### config.mk
export PLATFORM = ihp-sg13g2
export DESIGN_NAME = mc_ctrl_flat
export DESIGN_NICKNAME = d
export VERILOG_FILES = /design/src/rtl/mc_ctrl_pkg.sv /design/src/rtl/mc_ctrl_if.sv /design/src/rtl/mc_ctrl_decode.sv /design/src/rtl/mc_ctrl.sv /design/src/flat_wrapper.sv
export SDC_FILE = /design/constraint.sdc
export NUM_CORES = 1
export LEC_CHECK = 0
export ABC_AREA = 1
export BUFFER_PORTS_ARGS = -buffer_cell sg13g2_buf_4
export CAP_MARGIN = 10
export CORE_MARGIN = 18
export CORE_UTILIZATION = 50
export CTS_CLUSTER_SIZE = 5
export DETAILED_ROUTE_END_ITERATION = 16
export HOLD_SLACK_MARGIN = 0.03
export MAX_ROUTING_LAYER = Metal4
export PLACE_DENSITY = 0.85
export SETUP_SLACK_MARGIN = 0.05
export SYNTH_ARGS = -nofsm -noshare
export SYNTH_HDL_FRONTEND = slang
export SYNTH_SLANG_ARGS = --single-unit
export TNS_END_PERCENT = 20
### constraint.sdc
create_clock -name clk -period 1.5 [get_ports clk]
set_input_delay 0.075 -clock clk [delete_from_list [all_inputs] [get_ports clk]]
set_output_delay 0.075 -clock clk [all_outputs]
set_load 0.01 [all_outputs]
### src/rtl/mc_ctrl_pkg.sv
// Shared encodings for the multicycle controller and its datapath:
// FSM states, ALU operations, mux selects and MIPS opcode/funct constants.
package mc_ctrl_pkg;

  typedef enum logic [3:0] {
    S_FETCH  = 4'd0,
    S_DECODE = 4'd1,
    S_EXEC   = 4'd2,
    S_MEMRD  = 4'd3,
    S_MEMWR  = 4'd4,
    S_WB     = 4'd5,
    S_BRANCH = 4'd6,
    S_JUMP   = 4'd7,
    S_ERR    = 4'd8
  } state_e;

  localparam logic [3:0] ALU_NOP = 4'b0000;
  localparam logic [3:0] ALU_ADD = 4'b0001;
  localparam logic [3:0] ALU_SUB = 4'b0010;
  localparam logic [3:0] ALU_AND = 4'b0011;
  localparam logic [3:0] ALU_OR  = 4'b0100;
  localparam logic [3:0] ALU_SLT = 4'b0101;
  localparam logic [3:0] ALU_SLL = 4'b0110;
  localparam logic [3:0] ALU_SRL = 4'b0111;
  localparam logic [3:0] ALU_NOR = 4'b1000;
  localparam logic [3:0] ALU_LUI = 4'b1001;

  localparam logic [1:0] SRCA_RS    = 2'b00;
  localparam logic [1:0] SRCA_SHAMT = 2'b01;
  localparam logic [1:0] SRCA_LUI   = 2'b10;
  localparam logic [1:0] SRCB_RT    = 2'b00;
  localparam logic [1:0] SRCB_IMM   = 2'b01;
  localparam logic [1:0] NPC_PC4    = 2'b00;
  localparam logic [1:0] NPC_BR     = 2'b01;
  localparam logic [1:0] NPC_J      = 2'b10;
  localparam logic [1:0] NPC_JR     = 2'b11;
  localparam logic [1:0] GPR_RD     = 2'b00;
  localparam logic [1:0] GPR_RT     = 2'b01;
  localparam logic [1:0] GPR_RA     = 2'b10;
  localparam logic [1:0] WD_ALU     = 2'b00;
  localparam logic [1:0] WD_MEM     = 2'b01;
  localparam logic [1:0] WD_PC      = 2'b10;

  localparam logic [5:0] OP_RTYPE = 6'b000000;
  localparam logic [5:0] OP_ADDI  = 6'b001000;
  localparam logic [5:0] OP_ORI   = 6'b001101;
  localparam logic [5:0] OP_LUI   = 6'b001111;
  localparam logic [5:0] OP_LW    = 6'b100011;
  localparam logic [5:0] OP_SW    = 6'b101011;
  localparam logic [5:0] OP_BEQ   = 6'b000100;
  localparam logic [5:0] OP_BNE   = 6'b000101;
  localparam logic [5:0] OP_J     = 6'b000010;
  localparam logic [5:0] OP_JAL   = 6'b000011;

  localparam logic [5:0] F_ADD = 6'b100000;
  localparam logic [5:0] F_SUB = 6'b100010;
  localparam logic [5:0] F_AND = 6'b100100;
  localparam logic [5:0] F_OR  = 6'b100101;
  localparam logic [5:0] F_SLT = 6'b101010;
  localparam logic [5:0] F_SLL = 6'b000000;
  localparam logic [5:0] F_SRL = 6'b000010;
  localparam logic [5:0] F_NOR = 6'b100111;
  localparam logic [5:0] F_JR  = 6'b001000;

  typedef enum logic [4:0] {
    I_ADD, I_SUB, I_AND, I_OR, I_SLT, I_SLL, I_SRL, I_NOR, I_JR,
    I_ADDI, I_ORI, I_LUI, I_LW, I_SW, I_BEQ, I_BNE, I_J, I_JAL, I_BAD
  } instr_e;

  function automatic logic [3:0] alu_op_of(instr_e i);
    case (i)
      I_ADD, I_ADDI, I_LW, I_SW: alu_op_of = ALU_ADD;
      I_SUB:                     alu_op_of = ALU_SUB;
      I_AND:                     alu_op_of = ALU_AND;
      I_OR, I_ORI:               alu_op_of = ALU_OR;
      I_SLT:                     alu_op_of = ALU_SLT;
      I_SLL:                     alu_op_of = ALU_SLL;
      I_SRL:                     alu_op_of = ALU_SRL;
      I_NOR:                     alu_op_of = ALU_NOR;
      I_LUI:                     alu_op_of = ALU_LUI;
      default:                   alu_op_of = ALU_NOP;
    endcase
  endfunction

  // R-type ALU instructions write rd; everything else that writes back uses rt.
  function automatic logic is_rtype_alu(instr_e i);
    case (i)
      I_ADD, I_SUB, I_AND, I_OR, I_SLT, I_SLL, I_SRL, I_NOR: is_rtype_alu = 1'b1;
      default:                                               is_rtype_alu = 1'b0;
    endcase
  endfunction

endpackage

### src/rtl/mc_ctrl_if.sv
// Memory handshake between the controller (master) and the memory port (slave).
interface mc_ctrl_if;
  logic MemRead;
  logic MemWrite;
  logic IorD;
  logic mem_ack;

  modport master (output MemRead, MemWrite, IorD, input mem_ack);
  modport slave  (input MemRead, MemWrite, IorD, output mem_ack);
endinterface

### src/rtl/mc_ctrl_decode.sv
// Combinational instruction classifier: maps Op/Funct to an instruction id.
module mc_decode
  import mc_ctrl_pkg::*;
(
  input  logic [5:0] Op,
  input  logic [5:0] Funct,
  output instr_e     instr
);

  always_comb begin
    instr = I_BAD;
    case (Op)
      OP_RTYPE: begin
        case (Funct)
          F_ADD:   instr = I_ADD;
          F_SUB:   instr = I_SUB;
          F_AND:   instr = I_AND;
          F_OR:    instr = I_OR;
          F_SLT:   instr = I_SLT;
          F_SLL:   instr = I_SLL;
          F_SRL:   instr = I_SRL;
          F_NOR:   instr = I_NOR;
          F_JR:    instr = I_JR;
          default: instr = I_BAD;
        endcase
      end
      OP_ADDI: instr = I_ADDI;
      OP_ORI:  instr = I_ORI;
      OP_LUI:  instr = I_LUI;
      OP_LW:   instr = I_LW;
      OP_SW:   instr = I_SW;
      OP_BEQ:  instr = I_BEQ;
      OP_BNE:  instr = I_BNE;
      OP_J:    instr = I_J;
      OP_JAL:  instr = I_JAL;
      default: instr = I_BAD;
    endcase
  end

endmodule

### src/rtl/mc_ctrl.sv
// Multicycle MIPS control FSM with a memory wait-state watchdog.
// Strobes are a function of state (plus mem_ack/Zero) and are forced low during reset.
module mc_ctrl
  import mc_ctrl_pkg::*;
#(
  parameter int unsigned STALL_LIMIT = 16
) (
  input  logic            clk,
  input  logic            rst,
  input  logic [5:0]      Op,
  input  logic [5:0]      Funct,
  input  logic            Zero,
  mc_ctrl_if.master       mem,
  output logic            PCWrite,
  output logic            IRWrite,
  output logic            RegWrite,
  output logic            EXTOp,
  output logic [3:0]      ALUOp,
  output logic [1:0]      ALUSrcA,
  output logic [1:0]      ALUSrcB,
  output logic [1:0]      NPCOp,
  output logic [1:0]      GPRSel,
  output logic [1:0]      WDSel,
  output logic [3:0]      state,
  output logic            err
);

  localparam int unsigned CW = $clog2(STALL_LIMIT + 1);

  state_e        cur, nxt;
  logic [CW-1:0] cnt, cnt_nxt;
  instr_e        instr;
  logic          stall_out;
  logic          mem_rd, mem_wr, iord;

  mc_decode u_decode (.Op(Op), .Funct(Funct), .instr(instr));

  // The last permitted wait cycle; an ack on this cycle still completes the transfer.
  assign stall_out = (cnt == CW'(STALL_LIMIT - 1));

  always_ff @(posedge clk or negedge rst) begin
    if (!rst) begin
      cur <= S_FETCH;
      cnt <= '0;
    end else begin
      cur <= nxt;
      cnt <= cnt_nxt;
    end
  end

  // Next state; the wait counter only survives while a memory state waits on itself.
  always_comb begin
    nxt     = cur;
    cnt_nxt = '0;
    case (cur)
      S_FETCH: begin
        if (mem.mem_ack)    nxt = S_DECODE;
        else if (stall_out) nxt = S_ERR;
        else                cnt_nxt = cnt + CW'(1);
      end
      S_DECODE: begin
        case (instr)
          I_BEQ, I_BNE:      nxt = S_BRANCH;
          I_J, I_JAL, I_JR:  nxt = S_JUMP;
          I_BAD:             nxt = S_ERR;
          default:           nxt = S_EXEC;
        endcase
      end
      S_EXEC: begin
        if (instr == I_LW)      nxt = S_MEMRD;
        else if (instr == I_SW) nxt = S_MEMWR;
        else                    nxt = S_WB;
      end
      S_MEMRD: begin
        if (mem.mem_ack)    nxt = S_WB;
        else if (stall_out) nxt = S_ERR;
        else                cnt_nxt = cnt + CW'(1);
      end
      S_MEMWR: begin
        if (mem.mem_ack)    nxt = S_FETCH;
        else if (stall_out) nxt = S_ERR;
        else                cnt_nxt = cnt + CW'(1);
      end
      S_WB, S_BRANCH, S_JUMP: nxt = S_FETCH;
      S_ERR:                  nxt = S_ERR;
      default:                nxt = S_ERR;
    endcase
  end

  always_comb begin
    PCWrite  = 1'b0;
    IRWrite  = 1'b0;
    RegWrite = 1'b0;
    EXTOp    = 1'b0;
    mem_rd   = 1'b0;
    mem_wr   = 1'b0;
    iord     = 1'b0;
    ALUOp    = ALU_NOP;
    ALUSrcA  = SRCA_RS;
    ALUSrcB  = SRCB_RT;
    NPCOp    = NPC_PC4;
    GPRSel   = GPR_RD;
    WDSel    = WD_ALU;
    err      = 1'b0;
    if (rst) begin
      case (cur)
        S_FETCH: begin
          mem_rd  = 1'b1;
          IRWrite = mem.mem_ack;
          PCWrite = mem.mem_ack;
        end
        S_EXEC: begin
          ALUOp   = alu_op_of(instr);
          ALUSrcA = (instr == I_SLL || instr == I_SRL) ? SRCA_SHAMT :
                    (instr == I_LUI)                   ? SRCA_LUI   : SRCA_RS;
          ALUSrcB = (instr == I_ADDI || instr == I_ORI || instr == I_LUI ||
                     instr == I_LW   || instr == I_SW) ? SRCB_IMM : SRCB_RT;
          EXTOp   = (instr != I_ORI);
        end
        S_MEMRD: begin
          iord   = 1'b1;
          mem_rd = 1'b1;
        end
        S_MEMWR: begin
          iord   = 1'b1;
          mem_wr = 1'b1;
        end
        S_WB: begin
          RegWrite = 1'b1;
          GPRSel   = is_rtype_alu(instr) ? GPR_RD : GPR_RT;
          WDSel    = (instr == I_LW) ? WD_MEM : WD_ALU;
        end
        S_BRANCH: begin
          ALUOp = ALU_SUB;
          if ((instr == I_BEQ && Zero) || (instr == I_BNE && !Zero)) begin
            PCWrite = 1'b1;
            NPCOp   = NPC_BR;
          end
        end
        S_JUMP: begin
          PCWrite = 1'b1;
          NPCOp   = (instr == I_JR) ? NPC_JR : NPC_J;
          if (instr == I_JAL) begin
            RegWrite = 1'b1;
            GPRSel   = GPR_RA;
            WDSel    = WD_PC;
          end
        end
        S_ERR:   err = 1'b1;
        default: ;
      endcase
    end
  end

  assign mem.MemRead  = mem_rd;
  assign mem.MemWrite = mem_wr;
  assign mem.IorD     = iord;
  assign state        = cur;

endmodule

### src/flat_wrapper.sv
// flat-port wrapper written by rule: the top's interface ports become plain ports
module mc_ctrl_flat import mc_ctrl_pkg::*;
#(
  parameter int unsigned STALL_LIMIT = 16
)
  (clk, rst, Op, Funct, Zero, PCWrite, IRWrite, RegWrite, EXTOp, ALUOp, ALUSrcA, ALUSrcB, NPCOp, GPRSel, WDSel, state, err, mem_MemRead, mem_MemWrite, mem_IorD, mem_mem_ack);
  mc_ctrl_if mem_i ();
  input  logic clk;
  input  logic rst;
  input  logic [5:0] Op;
  input  logic [5:0] Funct;
  input  logic Zero;
  output logic PCWrite;
  output logic IRWrite;
  output logic RegWrite;
  output logic EXTOp;
  output logic [3:0] ALUOp;
  output logic [1:0] ALUSrcA;
  output logic [1:0] ALUSrcB;
  output logic [1:0] NPCOp;
  output logic [1:0] GPRSel;
  output logic [1:0] WDSel;
  output logic [3:0] state;
  output logic err;
  output wire logic [$bits(mem_i.MemRead)-1:0] mem_MemRead;
  output wire logic [$bits(mem_i.MemWrite)-1:0] mem_MemWrite;
  output wire logic [$bits(mem_i.IorD)-1:0] mem_IorD;
  input wire logic [$bits(mem_i.mem_ack)-1:0] mem_mem_ack;
  assign mem_MemRead = mem_i.MemRead;
  assign mem_MemWrite = mem_i.MemWrite;
  assign mem_IorD = mem_i.IorD;
  assign mem_i.mem_ack = mem_mem_ack;
  mc_ctrl #(.STALL_LIMIT(STALL_LIMIT)) u_core (.clk(clk), .rst(rst), .Op(Op), .Funct(Funct), .Zero(Zero), .mem(mem_i), .PCWrite(PCWrite), .IRWrite(IRWrite), .RegWrite(RegWrite), .EXTOp(EXTOp), .ALUOp(ALUOp), .ALUSrcA(ALUSrcA), .ALUSrcB(ALUSrcB), .NPCOp(NPCOp), .GPRSel(GPRSel), .WDSel(WDSel), .state(state), .err(err));
endmodule
After elaboration in Yosys (flattened, before gate mapping)
Memories as Yosys holds them, arrays and structs flattened.
Index checks and enable logic that the tools add are counted.
{"block": "op_classes", "add_sub_neg": 1, "reduce_logical": 19, "eq_ne": 40, "muxes": 55}
{"op": "$pmux W5 S10", "n": 1}
{"op": "$eq A6 B6 Y1 const B", "n": 8}
{"op": "$eq A5 B4 Y1 const B", "n": 9}
{"op": "$pmux W5 S9", "n": 1}
{"op": "$mux W4", "n": 7}
{"op": "$mux W1", "n": 25}
{"op": "$eq A6 B4 Y1 const B", "n": 4}
{"op": "$pmux W4 S6", "n": 1}
{"op": "$mux W2", "n": 10}
{"op": "$eq A6 B2 Y1 const B", "n": 3}
{"op": "$eq A4 B3 Y1 const B", "n": 4}
{"op": "$eq A5 B5 Y1 const B", "n": 3}
{"op": "$mux W5", "n": 3}
{"op": "$eq A6 B3 Y1 const B", "n": 2}
{"op": "$logic_not A6 Y1", "n": 2}
{"op": "$pmux W2 S2", "n": 3}
{"op": "$pmux W4 S3", "n": 1}
{"op": "$eq A5 B3 Y1 const B", "n": 2}
{"op": "$reduce_or A3 Y1", "n": 3}
{"op": "$eq A4 B2 Y1 const B", "n": 2}
{"op": "$pmux W4 S2", "n": 1}
{"op": "$logic_or A1 B1 Y1", "n": 6}
{"op": "$reduce_or A2 Y1", "n": 3}
{"op": "$add A5 B1 Y5 const B", "n": 1}
{"op": "9 further kinds", "n": 10}
{"block": "totals", "rom_bits": 64, "output_inout_bits": 26, "elab_cells": 118, "ff_bits": 9, "in_bits": 16, "n_memories": 1}
{"memory": "(name not given)", "depth": 16, "width": 4, "rd": 1, "rd_clocked_by_memory_dff": 0, "wr": 0, "line_no": "mc_ctrl_pkg.sv:71", "text": "case (i)"}

Depth between registers and ports, before layout
Gate-level depths: netlist of the first run.
{"block": "depth", "word_depth": 11, "ltp_mapped": 13, "ltp_nobuf": 13}

Modules after synthesis
Synthesis of the first run repeated with hierarchy kept, for this count alone.
{"block": "hier_totals", "cells_unflattened": 212, "hier_area_um2": 2079.3}
{"mod": "mc_ctrl", "instances": 1, "seq_area_each_um2": 440.9, "cells_per_inst": 138, "area_per_inst_um2": 1453.3}
{"mod": "mc_decode", "instances": 1, "seq_area_each_um2": 0.0, "cells_per_inst": 74, "area_per_inst_um2": 626.0}

Least setup slack after synthesis of the first run
OpenSTA, ideal clock, no wires.
{"block": "synth_path", "kind": "register to output", "startpoint": "reg u_core.cur[1] (netlist: u_core.state[1])", "endpoint": "out ALUOp[0]", "n_path_buf": 0, "required_time_ns": 1.425, "path_slack_ns": 0.485, "stages_incl_launch_ff": 8, "arrival_time_ns": 0.940, "cell_sequence": "dfrbpq_1 inv_1 nor3_2 nand2_1 inv_1 nand3_1 a21oi_1 nor2b_1"}
{"block": "synth_between", "elab_chain_cells": 3, "word_cells_on_any_way": 4, "cone_classes": "eq/ne: 2; mux: 2"}
{"element": "from (decl)", "line_no": "mc_ctrl.sv:30", "text": "state_e cur, nxt;"}
{"element": "from (signal assigned)", "line_no": "mc_ctrl.sv:46", "text": "cur <= nxt;"}
{"element": "$eq A4 B3 Y1 or $eq A4 B2 Y1 (tied branches)", "line_no": "mc_ctrl.sv:106", "text": "case (cur)"}
{"element": "$pmux W4 S2 *", "line_no": "mc_ctrl.sv:106"}
{"element": "$mux W4 *", "line_no": "mc_ctrl.sv:105", "text": "if (rst) begin"}
{"element": "to (decl)", "line_no": "flat_wrapper.sv:17", "text": "output logic [3:0] ALUOp;"}
Every way passes the cells marked *; elsewhere a longest branch is shown, timed or not.

Worst setup path after layout of the first run
{"block": "layout_path", "startpoint": "reg u_core.cur[2] (netlist: u_core.state[2])", "endpoint": "out ALUOp[0]"}
The elaborated chain is that of the path after synthesis.

==> results of run 1 <==
state kept, by name, summed over array words and instances (netlist names):
signal,count
u_core.cnt,5
u_core.state,4
final cells by class:
class                   instances  area share
flip-flops and latches          9       0.168
clock inverters                 1     0.00207
repair buffers                 42       0.226
multi-input cells             155       0.504
clock buffers                   3      0.0104
tie cells                       1     0.00276
inverters                      41      0.0870
power breakdown:
group	total [µW]	internal, µW	switching [µW]
combinational	226	102	124
clock	95.1	41.7	53.4
sequential	382	360	22.2
total	703	503	199
cell families (layout without fill, tap and decap cells):
group | after synthesis | after routing
simple gates | 134 | 134
buf+inv | 43 | 87
compound gates | 20 | 20
flops | 9 | 9
other cells | 1 | 1
xor+xnor | 1 | 1
layer usage:
layer	share of wire	global-route usage	vias up
Metal5	0	-	-
Metal4	0.016	0	0
Metal3	0.50	0.122	23
Metal2	0.49	0.168	623
Metal1	-	-	745
final timing paths:
| kind | from | endpoint | slack, ns | cells past startpoint |
|---|---|---|---|---|
| worst max-delay path | u_core.state[2]$_DFF_PN0_ | ALUOp[0] | 0.21 | 9 |
| worst min-delay path | rst | u_core.state[2]$_DFF_PN0_ | 0.11 | 1 |
| worst max register to register | u_core.state[2]$_DFF_PN0_ | u_core.cnt[2]$_DFF_PN0_ | 0.36 | 7 |
| worst min register to register | u_core.cnt[0]$_DFF_PN0_ | u_core.cnt[0]$_DFF_PN0_ | 0.28 | 1 |
| max in group asynchronous | rst | u_core.cnt[3]$_DFF_PN0_ | 1.12 | 2 |
| min in group clk | mem_mem_ack | u_core.state[2]$_DFF_PN0_ | 0.15 | 3 |
per-stage QoR:
step | util | hold slack [ns] | total power (µW) | cells
after CTS | 0.689 | 0.107 | 702 | 252
after global routing | 0.691 | 0.0937 | 741 | 252
after global placement | 0.681 | 0.259 | 607 | 248
after detailed placement | 0.681 | 0.259 | 610 | 248
final | 0.691 | 0.107 | 703 | 252
after floorplan | - | 0.172 | 496 | 208
placed cells by master (no fill, tap or decap), drive strengths merged, types with 2 or more instances in the layout:
master	synthesis	routed
nand4	2	2
nor2	39	39
nand2	40	40
a21oi	12	12
nor2b	7	7
o21ai	6	6
nand3	27	27
inv	41	42
buf	2	45
nor3	13	13
dfrbpq	9	9
timing repair:
action,4_1_cts,5_1_grt
gates resized for setup,0,1
hold buffers,0,0
setup endpoints to repair,0,2
==> run_results.csv, run 1 <==
group,metric,value,unit
setup_path,path_class,"register to primary output",
yosys,synthTopCellsByArea,"dfrbpq_1, nand2_1, nor2_1",
grt,antenna_found_initial,0,
timing,finalCritPeriodShare,0.862,
finish,drive_above_1_share,0.202,
yosys,syn_nets,224,
yosys,yosysMostFrequentCell,"inv_1",
detailed_routing,metal2_length,2220,µm
yosys,muxShareOfSynthArea,0,
detailed_routing,initialDrtViolationCount,67,
finish,diodes,0,
die,die_h,99.4,µm
detailed_routing,via_count,1391,
grt,grt-ovfl-total,0,
detailed_routing,vias_per_cell,5.52,
setup_path,crit_path_cell_trace,"nor2_1 > inv_1 > nor3_2 > nand2_1 > inv_1 > nand3_1 > a21oi_1 > nor2b_1 > buf_4",
pwr,powerDensity,267,nW/µm²
detailed_routing,detail-route-antenna-nets,0,
yosys,yosys-top-cells-count,"inv_1, nand2_1, nor2_1, nand3_1",
timing,slew_violations,0,
detailed_routing,metal4WireLength,73,µm
timing,setup_tns,0,ns
detailed_routing,wire_per_inst,18.1,µm
yosys,ys.flop_type,"dfrbpq_1",
detailed_routing,firstDrtPassIters,4,
yosys,ys_warn_count,1,
min_path,hold_path_class,"primary input to async pin",
yosys,synth_seq_cells,9,
grt,track_usage,0.0992,
setup_path,cp_top_family,"simple AND/OR/NAND/NOR gates",
placed_design,dpl_cell_area,2590,µm²
setup_path,critPathMaxStageDelay,0.23,ns
setup_path,start_kind,"register",
finish,n_fill_cell,229,
clocking,root_buffer,"buf_2",
setup_path,worstPathMaxFanout,5,
clocking,cts_buffer_depth,2,
outcome,status,"complete, no violations",
flow_run,cap_violations,0,
die,pin_count,42,
pwr,ir_drop,0.00359,V
timing,grt_setup_unrepaired,"false",
yosys,synth_comb_area_leader,"simple AND/OR/NAND/NOR gates",
yosys,synth_area_leader_cell,"dfrbpq_1",
setup_path,crit_slowest_cell,"dfrbpq_1",
setup_path,endpoint_kind,"primary output",
die,die_w,99.4,µm
timing,layout_setup_ws,0.207,ns
yosys,yosysTopAreaCellShare,0.220,
placed_design,dp_slack,0.270,ns
setup_path,critPathBufInv,3,
setup_path,arrival,1.22,ns
clocking,path_clk_slew,0.06,ns
timing,layout_min_cycle_time,1.29,ns
yosys,synth_xor_area_frac,0.00723,
pwr,p_leak,0.0841,µW
yosys,ys_types,26,
yosys,synthCells,208,
yosys,syn_area,2010,µm²
setup_path,critPathMostFrequentCell,"inv_1",
timing,setup_viol,0,
timing,worstMarginPinSlew,0.240,ns
yosys,synth_simple_gate_area_frac,0.553,
placed_design,gp_congestion,0.649,
finish,final_net_count,269,
detailed_routing,routed_wl,4570,µm
die,dieArea,9880,µm²
timing,drv_fanout,0,
clocking,cts.sinks,9,
timing,skew,0.00358,ns
grt,grt_pass1_vias,1451,
die,rows,16,
finish,multi_input_area,1320,µm²
finish,area_delta_synth_final,30.9,%
die,initial_core_util,0.528,
clocking,cts_tree,"done",
yosys,yosysSeqAreaShare,0.220,
die,core-area,3800,µm²
placed_design,io_buffers,40,
detailed_routing,drc,0,
clocking,cts_max_level,1,
finish,finish.instance_area,2630,µm²
detailed_routing,dr_wl_metal3,2280,µm
yosys,syn_avg_cell_area,9.66,µm²
clocking,clock_latency,0.16,ns
clocking,cts_made_buffers,3,
setup_path,cp_data_required_time,1.42,ns
placed_design,dp_hpwl,4000,µm
timing,max_freq,0.774,GHz
grt,grt_pass1_wl,8040,µm
finish,regArea,441,µm²
timing,slew_headroom,0.904,
grt,grt_max_degree,9,
clocking,cts_setup_buffers,0,
timing,hold_viol,0,
die,tap_cells,0,
yosys,synth_compound_area_frac,0.0957,
No activity file was read; power rests on OpenSTA's default activity.
==> run 2, diff against run 1 <==
--- a/config.mk
+++ b/config.mk
@@ -15,6 +15,7 @@
 export HOLD_SLACK_MARGIN = 0.03
 export MAX_ROUTING_LAYER = Metal4
 export PLACE_DENSITY = 0.85
+export RECOVER_POWER = 50
 export SETUP_SLACK_MARGIN = 0.05
 export SYNTH_ARGS = -nofsm -noshare
 export SYNTH_HDL_FRONTEND = slang
==> run 2 against run 1 <==
  * Die area stayed put
  * Critical path type unchanged
  * Utilization is 1.1 points lower
  * Combinational power is 8% lower
  * Via count is 0.22% lower
  * Clock skew hardly changed
  * Sequential share of layout area is 0.28 points higher
  * Register-to-register slack hardly changed
  * Largest cell class unchanged
  * Design area is 1.7% lower
  * Cell count stayed put
  * Clock power hardly changed
==> run_results.csv, run 2 (synthesis results as in run 1) <==
group,metric,value,unit
timing,layout_min_cycle_time,1.29,ns
setup_path,regToRegSetupSlack,0.36,ns
die,initial_core_util,0.528,
die,tap_cells,0,
timing,finalCritPeriodShare,0.859,
setup_path,r2r_start,"u_core.state[2]$_DFF_PN0_",
clocking,root_buffer,"buf_2",
die,pin_count,42,
clocking,cts_made_buffers,3,
detailed_routing,detail-route-antenna-nets,0,
timing,worstMarginPinSlew,0.240,ns
timing,max_freq,0.776,GHz
die,die_h,99.4,µm
finish,regMostFlops,"u_core.cnt",
finish,largest_reg_flops,5,
finish,final_common_cell,"inv_1",
placed_design,gp_congestion,0.649,
pwr,p_leak,0.0843,µW
clocking,ctsHoldBuffers,0,
setup_path,cp_data_required_time,1.42,ns
grt,antenna_found_initial,0,
min_path,hold_depth,3,
finish,n_fill_cell,235,
setup_path,start_kind,"register",
clocking,clock_latency,0.16,ns
die,die_w,99.4,µm
placed_design,io_buffers,40,
clocking,cts_tree,"done",
finish,drive_above_1_share,0.163,
clocking,cts_max_level,1,
timing,setup_viol,0,
timing,hold_viol,0,
setup_path,r2r-end,"u_core.cnt[2]$_DFF_PN0_",
die,core-area,3800,µm²
finish,diodes,0,
setup_path,path_class,"register to primary output",
detailed_routing,via_count,1388,
die,dieArea,9880,µm²
min_path,hold_path_class,"primary input to register",
detailed_routing,vias_per_cell,5.51,
clocking,ctsResizeCount,0,
timing,setup_tns,0,ns
pwr,ir_drop,0.00358,V
finish,final_net_count,269,
outcome,status,"complete, no violations",
die,rows,16,
timing,slew_violations,0,
flow_run,cap_violations,0,
clocking,cts.sinks,9,
pwr,powerDensity,265,nW/µm²
timing,grt_setup_unrepaired,"false",
pwr,switching_share,0.287,
placed_design,placedCellCount,248,
grt,grt_pass1_wl,8040,µm
min_path,worstHoldStart,"mem_mem_ack",
placed_design,dp_hpwl,4000,µm
setup_path,endpoint_kind,"primary output",
finish,area_delta_synth_final,28.7,%
min_path,hold_end,"u_core.state[2]$_DFF_PN0_",
clocking,cts_buffer_depth,2,
timing,drv_fanout,0,
finish,layout.cells.non_filler,252,
detailed_routing,wire_per_inst,18.0,µm
finish,final_cell_mix,"inv_1, nand2_1, nor2_1",
grt,grt_max_degree,9,
pwr,comb_power_share,0.305,
timing,slew_headroom,0.904,
timing,skew,0.00364,ns
detailed_routing,drc,0,
grt,grt-ovfl-total,0,
grt,grt_pass1_vias,1451,
detailed_routing,routed_wl,4550,µm
pwr,finalPower,685,µW
pwr,p_clk_frac,0.139,
setup_path,arrival,1.21,ns
clocking,cts_setup_buffers,0,
grt,track_usage,0.0992,
pwr,switchingPower,197,µW
detailed_routing,firstDrtPassIters,4,
pwr,power_frac_seq,0.555,
setup_path,r2r_cells,7,
detailed_routing,initialDrtViolationCount,94,
pwr,internal_power,488,µW
clocking,path_clk_slew,0.06,ns
setup_path,worstPathMaxFanout,5,
-- run 2: changes by cell type in the layout (fill, tap and decap cells not counted), sizes merged --
cell	change
buf	-4
dlygate4sd2	+4
-- run 2: layout make-up --
type                            instances  area [µm²]  area share
Inverter                               41         229      0.0884
Clock buffer                            3        27.2      0.0105
Timing Repair Buffer                   42         552       0.213
Tie cell                                1        7.26     0.00281
Sequential cell                         9         441       0.171
Clock inverter                          1        5.44     0.00211
Multi-Input combinational cell        155        1320       0.512
-- run 2: per-stage QoR --
step	util	worst slack, ns	hold slack (ns)	instance area (µm²)
after floorplan	-	0.485	0.172	2010
after global placement	0.681	0.300	0.259	2590
after detailed placement	0.681	0.270	0.259	2590
after CTS	0.689	0.166	0.107	2620
after global routing	0.680	0.0747	0.160	2590
final	0.680	0.211	0.156	2590
-- run 2: layer usage --
layer | vias up | GRT usage | wire (µm)
Metal1 | 745 | - | -
Metal5 | - | - | 0
Metal4 | 0 | 0 | 67
Metal2 | 624 | 0.168 | 2220
Metal3 | 19 | 0.122 | 2260
-- run 2: worst max-delay path by stage --
stage	startpoint	end	slack (ns)	depth (start not counted)
after floorplan	u_core.state[1]$_DFF_PN0_	ALUOp[0]	0.48	7
after global placement	Op[4]	ALUOp[2]	0.30	11
after detailed placement	Op[4]	ALUOp[3]	0.27	10
after CTS	u_core.cnt[0]$_DFF_PN0_	PCWrite	0.17	10
after global routing	u_core.state[2]$_DFF_PN0_	ALUOp[0]	0.07	9
final	u_core.state[2]$_DFF_PN0_	ALUOp[0]	0.21	9
-- run 2: critical path, stage by stage (launching register included) --
cell and delay (ns):
dfrbpq_1 0.23, nor2_1 0.07, inv_1 0.08, nor3_2 0.14, nand2_1 0.09, inv_1 0.06
nand3_1 0.08, a21oi_1 0.07, nor2b_1 0.12, buf_4 0.11
-- run 2: power groups by stage --
stage | registers, µW | clock network [µW] | logic [µW]
6_report | 380 | 95.3 | 209
5_1_grt | 383 | 107 | 232
4_1_cts | 381 | 95.8 | 225
3_5_place_dp | 386 | 0 | 223
3_3_place_gp | 386 | 0 | 222
2_1_floorplan | 385 | 0 | 111
